$ cat src/rtl/mem_access_unit_pkg.sv
// Shared types and constants for the memory-stage access unit.
// Optional feature macro: MEM_STORE_BUFFER_EN enables the single-entry store buffer.
package mem_pkg;

    // Access controller states
    typedef enum logic [1:0] {
        ST_IDLE      = 2'd0,
        ST_WAIT_RESP = 2'd1,
        ST_DONE      = 2'd2
    } mem_state_t;

    // Default word-address width on the memory port
    localparam int MEM_ADDR_W = 18;

    // Byte-address bit where the word address starts (accesses are 32-bit words)
    localparam int WORD_LSB = 2;

endpackage

$ cat src/rtl/mem_access_unit_if.sv
// Ready/valid memory port: request channel (unit -> memory) and read-response channel.
interface mem_access_unit_if
    import mem_pkg::*;
#(
    parameter int ADDR_W = MEM_ADDR_W
);
    logic              mem_req_valid;
    logic              mem_req_we;
    logic [ADDR_W-1:0] mem_req_addr;
    logic [31:0]       mem_req_wdata;
    logic              mem_req_ready;
    logic              mem_resp_valid;
    logic [31:0]       mem_resp_rdata;

    modport master (
        output mem_req_valid, mem_req_we, mem_req_addr, mem_req_wdata,
        input  mem_req_ready, mem_resp_valid, mem_resp_rdata
    );

    modport slave (
        input  mem_req_valid, mem_req_we, mem_req_addr, mem_req_wdata,
        output mem_req_ready, mem_resp_valid, mem_resp_rdata
    );
endinterface

$ cat src/rtl/mem_access_unit_store_buffer.sv
// Single-entry store buffer (valid/address/data). Built only when
// MEM_STORE_BUFFER_EN is defined. A capture in the same cycle as a
// drain acceptance wins, so the entry stays valid with the new store.
`ifdef MEM_STORE_BUFFER_EN
module store_buffer
    import mem_pkg::*;
#(
    parameter int ADDR_W = MEM_ADDR_W
) (
    input  logic              clk,
    input  logic              rst,
    input  logic              capture,
    input  logic [ADDR_W-1:0] capture_addr,
    input  logic [31:0]       capture_data,
    input  logic              drain_accept,
    input  logic [ADDR_W-1:0] lookup_addr,
    output logic              valid,
    output logic [ADDR_W-1:0] addr,
    output logic [31:0]       data,
    output logic              match
);
    logic              valid_reg;
    logic [ADDR_W-1:0] addr_reg;
    logic [31:0]       data_reg;

    // Entry update: capture a new store, otherwise clear when the drain is accepted
    always_ff @(posedge clk) begin
        if (rst) begin
            valid_reg <= 1'b0;
            addr_reg  <= '0;
            data_reg  <= '0;
        end else if (capture) begin
            valid_reg <= 1'b1;
            addr_reg  <= capture_addr;
            data_reg  <= capture_data;
        end else if (drain_accept) begin
            valid_reg <= 1'b0;
        end
    end

    assign valid = valid_reg;
    assign addr  = addr_reg;
    assign data  = data_reg;
    assign match = valid_reg && (addr_reg == lookup_addr);
endmodule
`endif

$ cat src/rtl/mem_access_unit.sv
// Memory-stage access controller: turns MEM-stage load/store controls into
// ready/valid word requests, returns load data and drives the pipeline stall.
// Optional feature macro: MEM_STORE_BUFFER_EN (single-entry store buffer with
// load forwarding; stores then complete with zero stall).
module mem_access_unit
    import mem_pkg::*;
#(
    parameter int ADDR_W = MEM_ADDR_W
) (
    input  logic                  clk,
    input  logic                  rst,
    input  logic                  memread_mem,
    input  logic                  memwrite_mem,
    input  logic [31:0]           alu_result_mem,
    input  logic [31:0]           write_data_memory_mem,
    input  logic                  alu_ready,
    output logic [31:0]           data_from_memory_mem,
    output logic                  data_ready_mem,
    mem_access_unit_if.master     mem_port
);
    mem_state_t        state_reg;
    logic [31:0]       rdata_reg;
    logic [ADDR_W-1:0] word_addr;
    logic              is_store;
    logic              is_load;
    logic              unused_addr_bits;

    // Byte offset and bits above the memory port width carry no information
    assign word_addr        = alu_result_mem[ADDR_W+WORD_LSB-1:WORD_LSB];
    assign unused_addr_bits = ^{alu_result_mem[31:ADDR_W+WORD_LSB], alu_result_mem[WORD_LSB-1:0]};

    // Read+write together is a store
    assign is_store = memwrite_mem;
    assign is_load  = memread_mem & ~memwrite_mem;

    assign data_from_memory_mem = rdata_reg;

`ifdef MEM_STORE_BUFFER_EN
    logic              buf_valid;
    logic              buf_match;
    logic              buf_capture;
    logic              buf_drain;
    logic              fwd_hit;
    logic [ADDR_W-1:0] buf_addr;
    logic [31:0]       buf_data;

    store_buffer #(.ADDR_W(ADDR_W)) u_store_buffer (
        .clk          (clk),
        .rst          (rst),
        .capture      (buf_capture),
        .capture_addr (word_addr),
        .capture_data (write_data_memory_mem),
        .drain_accept (buf_drain),
        .lookup_addr  (word_addr),
        .valid        (buf_valid),
        .addr         (buf_addr),
        .data         (buf_data),
        .match        (buf_match)
    );
`endif

    // Request channel and stall, decoded from state and current MEM controls
    always_comb begin
        mem_port.mem_req_valid = 1'b0;
        mem_port.mem_req_we    = 1'b0;
        mem_port.mem_req_addr  = word_addr;
        mem_port.mem_req_wdata = write_data_memory_mem;
        data_ready_mem         = 1'b0;
`ifdef MEM_STORE_BUFFER_EN
        buf_drain   = 1'b0;
        buf_capture = 1'b0;
        fwd_hit     = 1'b0;
`endif
        case (state_reg)
            ST_IDLE: begin
`ifdef MEM_STORE_BUFFER_EN
                if (buf_valid) begin
                    // A full buffer owns the port until its write is accepted
                    mem_port.mem_req_valid = 1'b1;
                    mem_port.mem_req_we    = 1'b1;
                    mem_port.mem_req_addr  = buf_addr;
                    mem_port.mem_req_wdata = buf_data;
                    buf_drain              = mem_port.mem_req_ready;
                    if (is_store) begin
                        data_ready_mem = mem_port.mem_req_ready;
                    end else if (is_load) begin
                        fwd_hit        = buf_match;
                        data_ready_mem = buf_match;
                    end else begin
                        data_ready_mem = 1'b1;
                    end
                end else if (is_load) begin
                    mem_port.mem_req_valid = 1'b1;
                end else begin
                    data_ready_mem = 1'b1;
                end
                buf_capture = is_store & data_ready_mem & alu_ready;
`else
                if (is_store || is_load) begin
                    mem_port.mem_req_valid = 1'b1;
                    mem_port.mem_req_we    = is_store;
                end else begin
                    data_ready_mem = 1'b1;
                end
`endif
            end
            ST_WAIT_RESP: data_ready_mem = 1'b0;
            ST_DONE:      data_ready_mem = 1'b1;
            default:      data_ready_mem = 1'b0;
        endcase
    end

    // Access sequencing and load-data capture
    always_ff @(posedge clk) begin
        if (rst) begin
            state_reg <= ST_IDLE;
            rdata_reg <= '0;
        end else begin
            case (state_reg)
                ST_IDLE: begin
`ifdef MEM_STORE_BUFFER_EN
                    if (fwd_hit && alu_ready) begin
                        rdata_reg <= buf_data;
                    end else if (!buf_valid && is_load && mem_port.mem_req_ready) begin
                        state_reg <= ST_WAIT_RESP;
                    end
`else
                    if (mem_port.mem_req_valid && mem_port.mem_req_ready) begin
                        state_reg <= mem_port.mem_req_we ? ST_DONE : ST_WAIT_RESP;
                    end
`endif
                end
                ST_WAIT_RESP: begin
                    if (mem_port.mem_resp_valid) begin
                        rdata_reg <= mem_port.mem_resp_rdata;
                        state_reg <= ST_DONE;
                    end
                end
                ST_DONE: begin
                    if (alu_ready) begin
                        state_reg <= ST_IDLE;
                    end
                end
                default: state_reg <= ST_IDLE;
            endcase
        end
    end
endmodule

$ cat src/flat_wrapper.sv
// flat-port wrapper written by rule: the top's interface ports become plain ports
module mem_access_unit_flat import mem_pkg::*;
#(
    parameter int ADDR_W = MEM_ADDR_W
)
  (clk, rst, memread_mem, memwrite_mem, alu_result_mem, write_data_memory_mem, alu_ready, data_from_memory_mem, data_ready_mem, mem_port_mem_req_valid, mem_port_mem_req_we, mem_port_mem_req_addr, mem_port_mem_req_wdata, mem_port_mem_req_ready, mem_port_mem_resp_valid, mem_port_mem_resp_rdata);
  mem_access_unit_if #(.ADDR_W(ADDR_W)) mem_port_i ();
  input  logic clk;
  input  logic rst;
  input  logic memread_mem;
  input  logic memwrite_mem;
  input  logic [31:0] alu_result_mem;
  input  logic [31:0] write_data_memory_mem;
  input  logic alu_ready;
  output logic [31:0] data_from_memory_mem;
  output logic data_ready_mem;
  output wire logic [$bits(mem_port_i.mem_req_valid)-1:0] mem_port_mem_req_valid;
  output wire logic [$bits(mem_port_i.mem_req_we)-1:0] mem_port_mem_req_we;
  output wire logic [$bits(mem_port_i.mem_req_addr)-1:0] mem_port_mem_req_addr;
  output wire logic [$bits(mem_port_i.mem_req_wdata)-1:0] mem_port_mem_req_wdata;
  input wire logic [$bits(mem_port_i.mem_req_ready)-1:0] mem_port_mem_req_ready;
  input wire logic [$bits(mem_port_i.mem_resp_valid)-1:0] mem_port_mem_resp_valid;
  input wire logic [$bits(mem_port_i.mem_resp_rdata)-1:0] mem_port_mem_resp_rdata;
  assign mem_port_mem_req_valid = mem_port_i.mem_req_valid;
  assign mem_port_mem_req_we = mem_port_i.mem_req_we;
  assign mem_port_mem_req_addr = mem_port_i.mem_req_addr;
  assign mem_port_mem_req_wdata = mem_port_i.mem_req_wdata;
  assign mem_port_i.mem_req_ready = mem_port_mem_req_ready;
  assign mem_port_i.mem_resp_valid = mem_port_mem_resp_valid;
  assign mem_port_i.mem_resp_rdata = mem_port_mem_resp_rdata;
  mem_access_unit #(.ADDR_W(ADDR_W)) u_core (.clk(clk), .rst(rst), .memread_mem(memread_mem), .memwrite_mem(memwrite_mem), .alu_result_mem(alu_result_mem), .write_data_memory_mem(write_data_memory_mem), .alu_ready(alu_ready), .data_from_memory_mem(data_from_memory_mem), .data_ready_mem(data_ready_mem), .mem_port(mem_port_i));
endmodule
$ cat config.mk
export PLATFORM = ihp-sg13g2
export DESIGN_NAME = mem_access_unit_flat
export DESIGN_NICKNAME = d
export VERILOG_FILES = /design/src/rtl/mem_access_unit_pkg.sv /design/src/rtl/mem_access_unit_if.sv /design/src/rtl/mem_access_unit_store_buffer.sv /design/src/rtl/mem_access_unit.sv /design/src/flat_wrapper.sv
export SDC_FILE = /design/constraint.sdc
export NUM_CORES = 1
export LEC_CHECK = 0
export ABC_CLOCK_PERIOD_IN_PS = 1200
export BUFFER_PORTS_ARGS = -buffer_cell sg13g2_buf_4
export CORE_AREA = 20 20 112 115
export CTS_CLUSTER_SIZE = 4
export DETAILED_ROUTE_END_ITERATION = 12
export DIE_AREA = 0 0 132 135
export PLACE_DENSITY = 0.85
export SYNTH_ARGS = -nofsm -noshare
export SYNTH_HDL_FRONTEND = slang
export SYNTH_HIERARCHICAL = 1
export SYNTH_SLANG_ARGS = --single-unit
$ cat constraint.sdc
create_clock -name clk -period 1.2 [get_ports clk]
set_input_delay 0.18 -clock clk [delete_from_list [all_inputs] [get_ports clk]]
set_output_delay 0.18 -clock clk [all_outputs]
set_load 0.005 [all_outputs]
# After elaboration in Yosys (flattened, before gate mapping)
# Cells that the tools add are included.
[op_classes]
addsub = 0
n_mul = 0
div = 0
n_lt_le_gt_ge = 0
eq_ne = 5
shift = 0
muxes = 11
bitwise = 2
n_reduce_logical = 5
[op_table]
columns = ["op", "n"]
rows = [
  ["two-way mux 2 bit", 4],
  ["case mux 2 bit (3 select lines)", 1],
  ["two-way mux 1 bit", 5],
  ["inequality test 2 bit, second input constant", 2],
  ["AND reduction 3 bit", 1],
  ["== test 2 x 1 -> 1 bit, second input constant", 1],
  ["== test 2 bit, second input constant", 1],
  ["zero test 2 bit", 1],
  ["inequality test 2 x 1 -> 1 bit, second input constant", 1],
  ["case mux 1 bit (2 select lines)", 1],
  ["AND reduction 2 bit", 1],
  ["AND 1 bit", 1],
  ["logical AND 1 bit", 1],
  ["logical OR 1 bit", 1],
  ["NOT 1 bit", 1],
]
[totals]
ff_bits = 34
latch_bits = 0
ram_bits = 0
mem_bits_ro = 0
in_bits = 103
output_inout_bits = 85
wordCells = 25
n_memories = 0

# Longest topological paths before layout
# Gate-level depths: netlist (run 1).
[logic_depth]
word_depth = 8
mapped_depth = 5
depth_no_buf = 3

# Least setup slack after synthesis (run 1)
# Ideal clock, no wire load.
[synth_path]
path_kind = "register -> register"
start = "register u_core.state_reg[0]"
end = "register u_core.rdata_reg[0], in the netlist u_core/data_from_memory_mem[0]"
setup_time_ns = 0.125
arrival_ns = 0.727
required_time_ns = 1.075
path_slack_ns = 0.349
stages_incl_launch_ff = 6
path_buffers = 2
synth_period_minus_slack_ns = 0.851
path_cell_list = "dfrbpq_1 -> nand3b_1 -> buf_8 -> buf_16 -> mux2_1 -> nor2b_1"
[synth_between]
elab_chain_cells = 2
[synth_lines]
columns = ["element", "line", "rtl"]
rows = [
  ["from (decl)", "mem_access_unit.sv:21", "mem_state_t state_reg;"],
  ["from (signal assigned)", "mem_access_unit.sv:129", "state_reg <= mem_port.mem_req_we ? ST_DONE : ST_WAIT_RESP;"],
  ["== test 2 x 1 -> 1 bit", "mem_access_unit.sv:119", "case (state_reg)"],
  ["AND reduction 2 bit (no line)", "n/a", ""],
  ["to (signal assigned)", "mem_access_unit.sv:135", "rdata_reg <= mem_port.mem_resp_rdata;"],
  ["to (decl)", "mem_access_unit.sv:22", "logic [31:0] rdata_reg;"],
]
# Every way passes these cells.
# A chain may end at the register's enable or synchronous reset.

# Final worst setup path (run 1)
[layout_path]
start = "register u_core.state_reg[0]"
end = "register u_core.rdata_reg[17], in the netlist u_core/data_from_memory_mem[17]"
# Same word-level chain as after synthesis.

==> flow_metrics.py, run 1 <==
metrics = {
    "run_status": {
        "status": "finished clean",
    },
    "floorplanning": {
        "dieArea_sq_mm": 0.0178,
        "rows": 24,
        "fp.dieH_um": 135,
        "pin_count": 188,
        "start_util_pct": 39.3,
        "n_tap_cell": 0,
        "die_x_um": 132,
        "coreArea_sq_mm": 0.00832,
    },
    "worst_setup_path": {
        "cp-end-kind": "flip-flop",
        "reg2reg_depth": 5,
        "worstPathRequired_ns": 1.30,
        "cp.arrival_ns": 1.14,
        "critical-path-top-delay-family": "buffers and inverters",
        "max_stage_delay_ns": 0.24,
        "cp_num_cells": 5,
        "cp_slowest_cell": "dfrbpq_1",
        "crit_chain": "nand3b_1, buf_2, buf_1, mux2_1, nor2b_1",
        "crit_type": "flip-flop to flip-flop",
        "critical_path_buf_inv_count": 2,
        "crit_fanout": 6,
        "start_kind": "flip-flop",
    },
    "sta": {
        "clock_skew_ns": 0.00216,
        "report.final.slew_viol_count": 0,
        "min_period_ns": 1.04,
        "setup_tns_ns": 0,
        "layout_setup_ws_ns": 0.158,
        "post-route-period-util_pct": 86.8,
        "hold_viol": 0,
        "slew_headroom_pct": 93.5,
        "tightest_slew_ns": 0.164,
        "setup_viol": 0,
        "fmax_mhz": 960,
        "rsz0062_at_grt": "no",
        "whs_ns": 0.112,
        "drv_fanout": 0,
    },
    "global_route": {
        "grt_pass1_wl_um": 8760,
        "antenna_found_initial": 0,
        "grt_pass1_vias": 1220,
        "grt_max_degree": 9,
        "globalRoute.totalOverflow": 0,
        "grt_usage_pct": 4.82,
    },
    "detailed_routing": {
        "vias_per_cell": 4.56,
        "wl_per_cell_um": 24.6,
        "route.detailed.drc": 0,
        "drtAntennaViolNets": 0,
        "drt_iter0_markers": 29,
        "dr.pass1.iters": 4,
        "wirelength_um": 6040,
        "vias": 1121,
    },
    "pwr": {
        "leakage_nw": 285,
        "power_mw": 2.30,
        "p_per_area_mw_per_mm2": 542,
        "ir_drop_uv": 2960,
    },
    "final_layout": {
        "num-fill-cells": 478,
        "finalInstanceArea_sq_mm": 0.00424,
        "largest_register_ffs": 32,
        "fin_util_pct": 51.0,
        "finalNetCount": 345,
        "diodes": 0,
        "drive_gt1_share_pct": 36.2,
        "final_cells": 246,
        "area_delta_synth_final_pct": 29.9,
    },
    "synth": {
        "syn_inst": 171,
        "yosys-top-cells-count": "buf_1 (50), dfrbpq_1 (34), nor2b_1 (33)",
        "synth_area_per_cell_sq_um": 19.1,
        "synth_xor_area_share_pct": 0,
        "ys_seq_area_share_pct": 51.0,
        "synth.distinct_cells": 17,
        "yosys.area.top_type": "dfrbpq_1",
        "synthMuxAreaShare_pct": 18.5,
        "ys_ff_latch": 34,
        "syn_area_sq_mm": 0.00327,
        "post-synth-top-area-fraction_pct": 51.0,
        "yosys.area_share.simple_pct": 11.9,
        "synth_comb_area_leader": "multiplexers",
        "synth.area.top_cells": "dfrbpq_1 (51%), mux2_1 (17%), buf_1 (11%), nor2b_1 (9.2%), buf_16 (4.2%)",
        "synth_most_common_cell": "buf_1",
        "synth_compound_area_share_pct": 0.610,
        "ys.flop_type": "dfrbpq_1",
        "yosys_warnings": 4,
    },
    "cts": {
        "ctsHoldBuffers": 0,
        "clkTransAtPathRegs_ns": 0.04,
        "cts_tree": "done",
        "cts_made_buffers": 9,
        "ctsResizeCount": 0,
        "clock_latency_ns": 0.22,
        "clockBufferDepth": 2,
        "postCtsSetupRepairBufs": 0,
        "clock-sinks": 34,
        "root_buffer": "buf_4",
        "htree_levels": 3,
    },
    "placement": {
        "gp_congestion": 0.513,
        "placedInstanceArea_sq_mm": 0.00408,
        "pre_cts_ws_ns": 0.159,
        "dp_hpwl_um": 5090,
        "port_buffers": 73,
        "placed_cells": 231,
    },
    "min_path": {
        "hold_path_depth": 2,
        "hold_class": "input pin to flip-flop",
    },
    "run": {
        "maxCapViolCount": 0,
    },
}
==> worst paths after layout <==
kind | slack, ns | end | start
min | 0.11 | u_core/state_reg[1] | rst
min reg2reg | 0.31 | u_core/state_reg[0] | u_core/state_reg[1]
max | 0.16 | u_core/data_from_memory_mem[17] | u_core/state_reg[0]
max reg2reg | 0.16 | u_core/data_from_memory_mem[17] | u_core/state_reg[0]
==> final cells by class <==
cell class	count	area (sq um)	area share (%)
repair buffers	85	1150	27.2
clock buffers	9	131	3.08
tie cells	34	247	5.82
flip-flops and latches	34	1670	39.3
clock inverters	6	32.7	0.770
multi-input cells	78	1010	23.9
==> where the power goes <==
part           switching, mW  total, mW  internal, mW
Clock                  0.269      0.558         0.289
Combinational         0.0578      0.178         0.120
Sequential           0.00766       1.56          1.55
==> per-layer routing <==
metal / GRT usage (%) / wire, um / up-vias
Metal1: - / - / 642
Metal5: 0 / 0 / -
Metal2: 13.3 / 3580 / 457
Metal3: 6.76 / 2400 / 22
Metal4: 0.218 / 63 / 0
==> logic make-up after synthesis <==
| family | count (synthesis) |
|---|---|
| and+or+nand+nor | 43 |
| other | 1 |
| AOI/OAI and AO/OA | 2 |
| DFF | 34 |
| buffers and inverters | 58 |
| muxes | 33 |
==> worst register-to-register path, delay by kind of cell (launching register included) <==
kind	cells	stage delay, ns
buffers and inverters	2	0.31
DFF	1	0.24
and+or+nand+nor	2	0.20
muxes	1	0.18
==> cells in the final DEF (no fill, tap or decap) <==
| cell type | instances |
|---|---|
| a21oi_1 | 1 |
| tiehi | 34 |
| buf_4 | 82 |
| mux2_1 | 30 |
| buf_2 | 4 |
| and2_1 | 2 |
| buf_1 | 8 |
| inv_1 | 6 |
| mux2_2 | 3 |
| a22oi_1 | 1 |
| dfrbpq_1 | 34 |
| nor2b_1 | 33 |
| nor3_1 | 1 |
| nand3b_1 | 2 |
| nor2_1 | 5 |
No activity file was read; power rests on OpenSTA's default activity.
==> run 2: changes to the inputs <==
--- a/config.mk
+++ b/config.mk
@@ -5,6 +5,7 @@
 export SDC_FILE = /design/constraint.sdc
 export NUM_CORES = 1
 export LEC_CHECK = 0
+export ABC_AREA = 1
 export ABC_CLOCK_PERIOD_IN_PS = 1200
 export BUFFER_PORTS_ARGS = -buffer_cell sg13g2_buf_4
 export CORE_AREA = 20 20 112 115
==> flow_metrics.py, run 2 <==
metrics = {
    "detailed_routing": {
        "drt_iter0_markers": 68,
        "dr.pass1.iters": 4,
        "drtAntennaViolNets": 0,
        "vias_per_cell": 4.76,
        "vias": 1419,
        "wirelength_um": 6700,
        "wl_per_cell_um": 22.5,
        "route.detailed.drc": 0,
    },
    "sta": {
        "setup_viol": 0,
        "tightest_slew_ns": 0.156,
        "clock_skew_ns": 0.00553,
        "post-route-period-util_pct": 84.8,
        "setup_tns_ns": 0,
        "rsz0062_at_grt": "no",
        "fmax_mhz": 982,
        "drv_fanout": 0,
        "min_period_ns": 1.02,
        "slew_headroom_pct": 93.8,
        "report.final.slew_viol_count": 0,
        "hold_viol": 0,
    },
    "final_layout": {
        "diodes": 0,
        "final_common_cell": "buf_4",
        "finalNetCount": 397,
        "largest_register_ffs": 32,
        "area_delta_synth_final_pct": 31.3,
        "final_cells": 298,
        "drive_gt1_share_pct": 29.2,
        "final_cell_mix": "buf_4 (83), inv_1 (45), a21oi_1 (36)",
    },
    "synth": {
        "ys_ff_latch": 34,
        "synth_most_common_cell": "buf_1",
        "ys_seq_area_share_pct": 51.1,
        "synth.distinct_cells": 16,
        "synth.area.top_cells": "dfrbpq_1 (51%), buf_1 (11%), a21oi_1 (10%), o21ai_1 (8.9%), inv_1 (6.5%)",
        "ys.flop_type": "dfrbpq_1",
        "yosys_warnings": 4,
        "syn_area_sq_mm": 0.00326,
        "synth_area_per_cell_sq_um": 15.1,
        "yosys.area.top_type": "dfrbpq_1",
        "syn_inst": 216,
        "yosys-top-cells-count": "buf_1 (50), inv_1 (39), a21oi_1 (36)",
        "post-synth-top-area-fraction_pct": 51.1,
    },
    "global_route": {
        "grt_pass1_vias": 1574,
        "globalRoute.totalOverflow": 0,
        "grt_max_degree": 9,
        "grt_usage_pct": 5.44,
        "antenna_found_initial": 0,
        "grt_pass1_wl_um": 10300,
    },
    "cts": {
        "htree_levels": 3,
        "clock-sinks": 34,
        "root_buffer": "buf_4",
        "postCtsSetupRepairBufs": 0,
        "ctsHoldBuffers": 0,
        "cts_made_buffers": 9,
        "clkTransAtPathRegs_ns": 0.04,
        "clock_latency_ns": 0.22,
        "clockBufferDepth": 2,
        "cts_tree": "done",
        "ctsResizeCount": 0,
    },
    "floorplanning": {
        "rows": 24,
        "n_tap_cell": 0,
        "die_x_um": 132,
        "fp.dieH_um": 135,
        "coreArea_sq_mm": 0.00832,
        "dieArea_sq_mm": 0.0178,
        "start_util_pct": 39.2,
        "pin_count": 188,
    },
    "run": {
        "maxCapViolCount": 0,
    },
    "worst_setup_path": {
        "crit_fanout": 8,
        "cp.arrival_ns": 1.11,
        "reg2reg_depth": 7,
        "start_kind": "flip-flop",
        "crit_top_cell": "buf_1",
        "crit_chain": "inv_4, and3_1, buf_8, buf_1, buf_1, o21ai_1, a21oi_1",
        "max_stage_delay_ns": 0.22,
        "worstPathRequired_ns": 1.29,
        "cp-end-kind": "flip-flop",
        "crit_type": "flip-flop to flip-flop",
        "cp_slowest_cell": "dfrbpq_1",
    },
    "pwr": {
        "swShare_pct": 17.3,
        "leakage_nw": 278,
        "p_per_area_mw_per_mm2": 592,
        "ir_drop_uv": 4210,
        "p_clk_share_pct": 22.7,
        "intPower_mw": 2.10,
        "comb_power_share_pct": 12.0,
        "p_switching_mw": 0.437,
        "p_seq_share_pct": 65.3,
    },
    "placement": {
        "placed_cells": 283,
        "port_buffers": 73,
        "dp_hpwl_um": 5540,
        "gp_congestion": 0.505,
    },
    "run_status": {
        "status": "finished clean",
    },
    "min_path": {
        "hold_path_depth": 2,
        "hold_class": "input pin to flip-flop",
    },
}
==> run 2: logic make-up after synthesis <==
family	Yosys count	synth area share, %
flops	34	51.1
other cells	1	0.223
compound gates	68	18.9
buf+inv	100	26.4
simple gates	13	3.34
==> run 2: layout make-up <==
cell class | instances | area [sq um]
multi-input combinational | 81 | 726
fill | 506 | 4040
clock buffer | 9 | 131
clock inverter | 6 | 32.7
sequential | 34 | 1670
timing repair buffer | 94 | 1250
tie | 34 | 247
inverter | 40 | 223
==> run 2: worst paths after layout <==
check	from	end	slack, ns
max	u_core/state_reg[1]	u_core/data_from_memory_mem[0]	0.18
min	rst	u_core/state_reg[0]	0.09
max reg2reg	u_core/state_reg[1]	u_core/data_from_memory_mem[0]	0.18
min reg2reg	u_core/data_from_memory_mem[29]	u_core/data_from_memory_mem[29]	0.34
==> run 2: power by group through the flow <==
stage	logic, mW	registers, mW	clock network, mW
after global placement	0.299	1.67	0
after global routing	0.341	1.66	0.645
after floorplan	0.182	1.67	0
after CTS	0.308	1.65	0.603
final	0.304	1.65	0.576
after detailed placement	0.306	1.67	0
==> run 2: layer usage <==
layer | vias to the layer above | GRT usage (%) | routed length (um)
Metal1 | 786 | - | -
Metal2 | 615 | 13.9 | 3740
Metal3 | 18 | 8.50 | 2880
Metal4 | 0 | 0.190 | 82
Metal5 | - | 0 | 0
==> run 2: through the flow <==
step	instance area (sq um)	total power [mW]	utilization, %	hold WS, ns	setup WS, ns
after floorplan	3500	1.85	-	0.233	0.439
after global placement	4110	1.97	49.4	0.314	0.229
after detailed placement	4120	1.98	49.5	0.320	0.168
after CTS	4280	2.56	51.4	0.0818	0.164
after global routing	4280	2.64	51.4	0.0748	0.100
final	4280	2.53	51.4	0.0902	0.182
==> run 2: worst max-delay path, delay by kind of cell, from the launching register on <==
family	cells	cell delay, ns
AO/OA/AOI/OAI	2	0.16
buffers and inverters	4	0.36
flip-flops	1	0.22
AND/OR/NAND/NOR	1	0.15
==> run 3: changes to the inputs <==
--- a/config.mk
+++ b/config.mk
@@ -5,14 +5,14 @@
 export SDC_FILE = /design/constraint.sdc
 export NUM_CORES = 1
 export LEC_CHECK = 0
-export ABC_AREA = 1
-export ABC_CLOCK_PERIOD_IN_PS = 1200
+export ABC_AREA = 0
+export ABC_CLOCK_PERIOD_IN_PS = 800
 export BUFFER_PORTS_ARGS = -buffer_cell sg13g2_buf_4
-export CORE_AREA = 20 20 112 115
+export CORE_AREA = 20 20 117 120
 export CTS_CLUSTER_SIZE = 4
 export DETAILED_ROUTE_END_ITERATION = 12
-export DIE_AREA = 0 0 132 135
-export PLACE_DENSITY = 0.85
+export DIE_AREA = 0 0 137 140
+export PLACE_DENSITY = 0.81
 export SYNTH_ARGS = -nofsm -noshare
 export SYNTH_HDL_FRONTEND = slang
 export SYNTH_HIERARCHICAL = 1
==> constraint.sdc (replaced) <==
create_clock -name clk -period 0.8 [get_ports clk]
set_input_delay 0.12 -clock clk [delete_from_list [all_inputs] [get_ports clk]]
set_output_delay 0.12 -clock clk [all_outputs]
set_load 0.005 [all_outputs]
==> flow_metrics.py, run 3 (synthesis gave the netlist of run 1 again) <==
metrics = {
    "run_status": {
        "status": "finished, violations left",
        "violations": "negative setup slack",
    },
    "worst_setup_path": {
        "worstPathRequired_ns": 0.90,
        "max_stage_delay_ns": 0.19,
        "cp-end-kind": "flip-flop",
        "critical-path-top-delay-family": "buffers and inverters",
        "cp_slowest_cell": "dfrbpq_2",
        "start_kind": "flip-flop",
        "crit_type": "flip-flop to flip-flop",
        "critical_path_buf_inv_count": 3,
        "crit_fanout": 5,
        "crit_top_cell": "buf_8",
        "crit_chain": "nand3b_1, buf_4, buf_8, buf_8, mux2_1, nor2b_2",
        "cp.arrival_ns": 1.04,
    },
    "floorplanning": {
        "n_tap_cell": 0,
        "pin_count": 188,
        "fp.dieH_um": 140,
        "die_x_um": 137,
        "start_util_pct": 35.8,
        "dieArea_sq_mm": 0.0192,
        "coreArea_sq_mm": 0.00912,
        "rows": 25,
    },
    "detailed_routing": {
        "route.detailed.drc": 0,
        "wirelength_um": 6460,
        "vias": 1213,
        "dr.pass1.iters": 4,
        "vias_per_cell": 4.72,
        "wl_per_cell_um": 25.1,
        "drtAntennaViolNets": 0,
        "drt_iter0_markers": 48,
    },
    "sta": {
        "post-route-period-util_pct": 118,
        "layout_setup_ws_ns": -0.143,
        "slew_headroom_pct": 94.7,
        "min_period_ns": 0.943,
        "setup_tns_ns": -3.94,
        "report.final.slew_viol_count": 0,
        "tightest_slew_ns": 0.132,
        "fmax_mhz": 1060,
        "hold_viol": 0,
        "setup_viol": 36,
        "drv_fanout": 0,
        "whs_ns": 0.0511,
        "clock_skew_ns": 0.00558,
        "rsz0062_at_grt": "yes",
    },
    "global_route": {
        "grt_max_degree": 9,
        "grt_pass1_vias": 1315,
        "grt_use_metal2_pct": 12.8,
        "grt_pass1_wl_um": 9560,
        "antenna_found_initial": 0,
        "metal3_usage_pct": 6.68,
        "grt_usage_pct": 4.70,
        "grt_use_metal4_pct": 0.246,
        "globalRoute.totalOverflow": 0,
        "busiest_layer": "Metal2",
    },
    "cts": {
        "clkTransAtPathRegs_ns": 0.04,
        "clock-sinks": 34,
        "clock_latency_ns": 0.22,
        "htree_levels": 3,
        "cts_made_buffers": 9,
        "clockBufferDepth": 2,
        "root_buffer": "buf_4",
        "cts_tree": "done",
    },
    "final_layout": {
        "diodes": 0,
        "final_cell_mix": "buf_4 (82), tiehi (34), dfrbpq_1 (32)",
        "finalInstanceArea_sq_mm": 0.00460,
        "largest_register_ffs": 32,
        "num-fill-cells": 523,
        "area_delta_synth_final_pct": 40.7,
        "finalNetCount": 356,
        "final_common_cell": "buf_4",
        "fin_util_pct": 50.4,
        "drive_gt1_share_pct": 44.4,
    },
    "pwr": {
        "power_mw": 3.52,
        "leakage_nw": 321,
        "ir_drop_uv": 5910,
        "p_per_area_mw_per_mm2": 765,
    },
    "placement": {
        "dp_hpwl_um": 5220,
        "port_buffers": 73,
        "gp_congestion": 0.528,
        "placedInstanceArea_sq_mm": 0.00419,
    },
    "run": {
        "maxCapViolCount": 0,
    },
    "min_path": {
        "hold_class": "input pin to flip-flop",
    },
}
[run 3: cell types whose count changed in the layout (fill, tap and decap cells not counted), sizes merged]
cell,before,now
a21oi,36,1
a22oi,0,1
and2,1,2
and3,1,0
buf,103,105
inv,46,6
mux2,0,33
nand2,3,0
nand3,2,0
nand3b,0,2
nor2,4,5
nor2b,0,33
nor3,2,1
o21ai,32,0
[run 3: path summary, 6_finish.rpt]
kind	from	end	slack [ns]	depth (start not counted)
max	u_core/state_reg[1]	u_core/data_from_memory_mem[22]	-0.14	6
min	rst	u_core/data_from_memory_mem[12]	0.05	2
max reg2reg	u_core/state_reg[1]	u_core/data_from_memory_mem[22]	-0.14	6
min reg2reg	u_core/state_reg[1]	u_core/state_reg[0]	0.33	2
[run 3: stage by stage]
stage / setup WS (ns) / instances
after floorplan: -0.0383 / 204
after global placement: -0.0667 / 235
after detailed placement: -0.0941 / 235
after CTS: -0.0981 / 256
after global routing: -0.192 / 257
final: -0.143 / 257
[run 3: power by group]
part	switching (mW)	total [mW]	internal [mW]
sequential	0.0101	2.34	2.33
clock	0.405	0.839	0.434
combinational	0.106	0.334	0.228
[run 3: cell type report]
class / count / area [sq um] / share of cell area, %
flip-flops and latches: 34 / 1670 / 36.3
repair buffers: 96 / 1460 / 31.7
multi-input cells: 78 / 1060 / 23.1
tie cells: 34 / 247 / 5.37
clock buffers: 9 / 131 / 2.84
clock inverters: 6 / 32.7 / 0.711
[run 3: routing by layer]
layer	wire length [um]	part of all wire, %	vias to the layer above
Metal5	0	0	-
Metal4	156	2.4	0
Metal3	2440	38	31
Metal2	3860	60	518
Metal1	-	-	664
[run 3: timing repair]
action / CTS / global route
resized for setup: 8 / 18
hold buffers: 0 / 0
setup buffers: 6 / 1
pin swaps: 4 / 3
setup endpoints to repair: 32 / 37
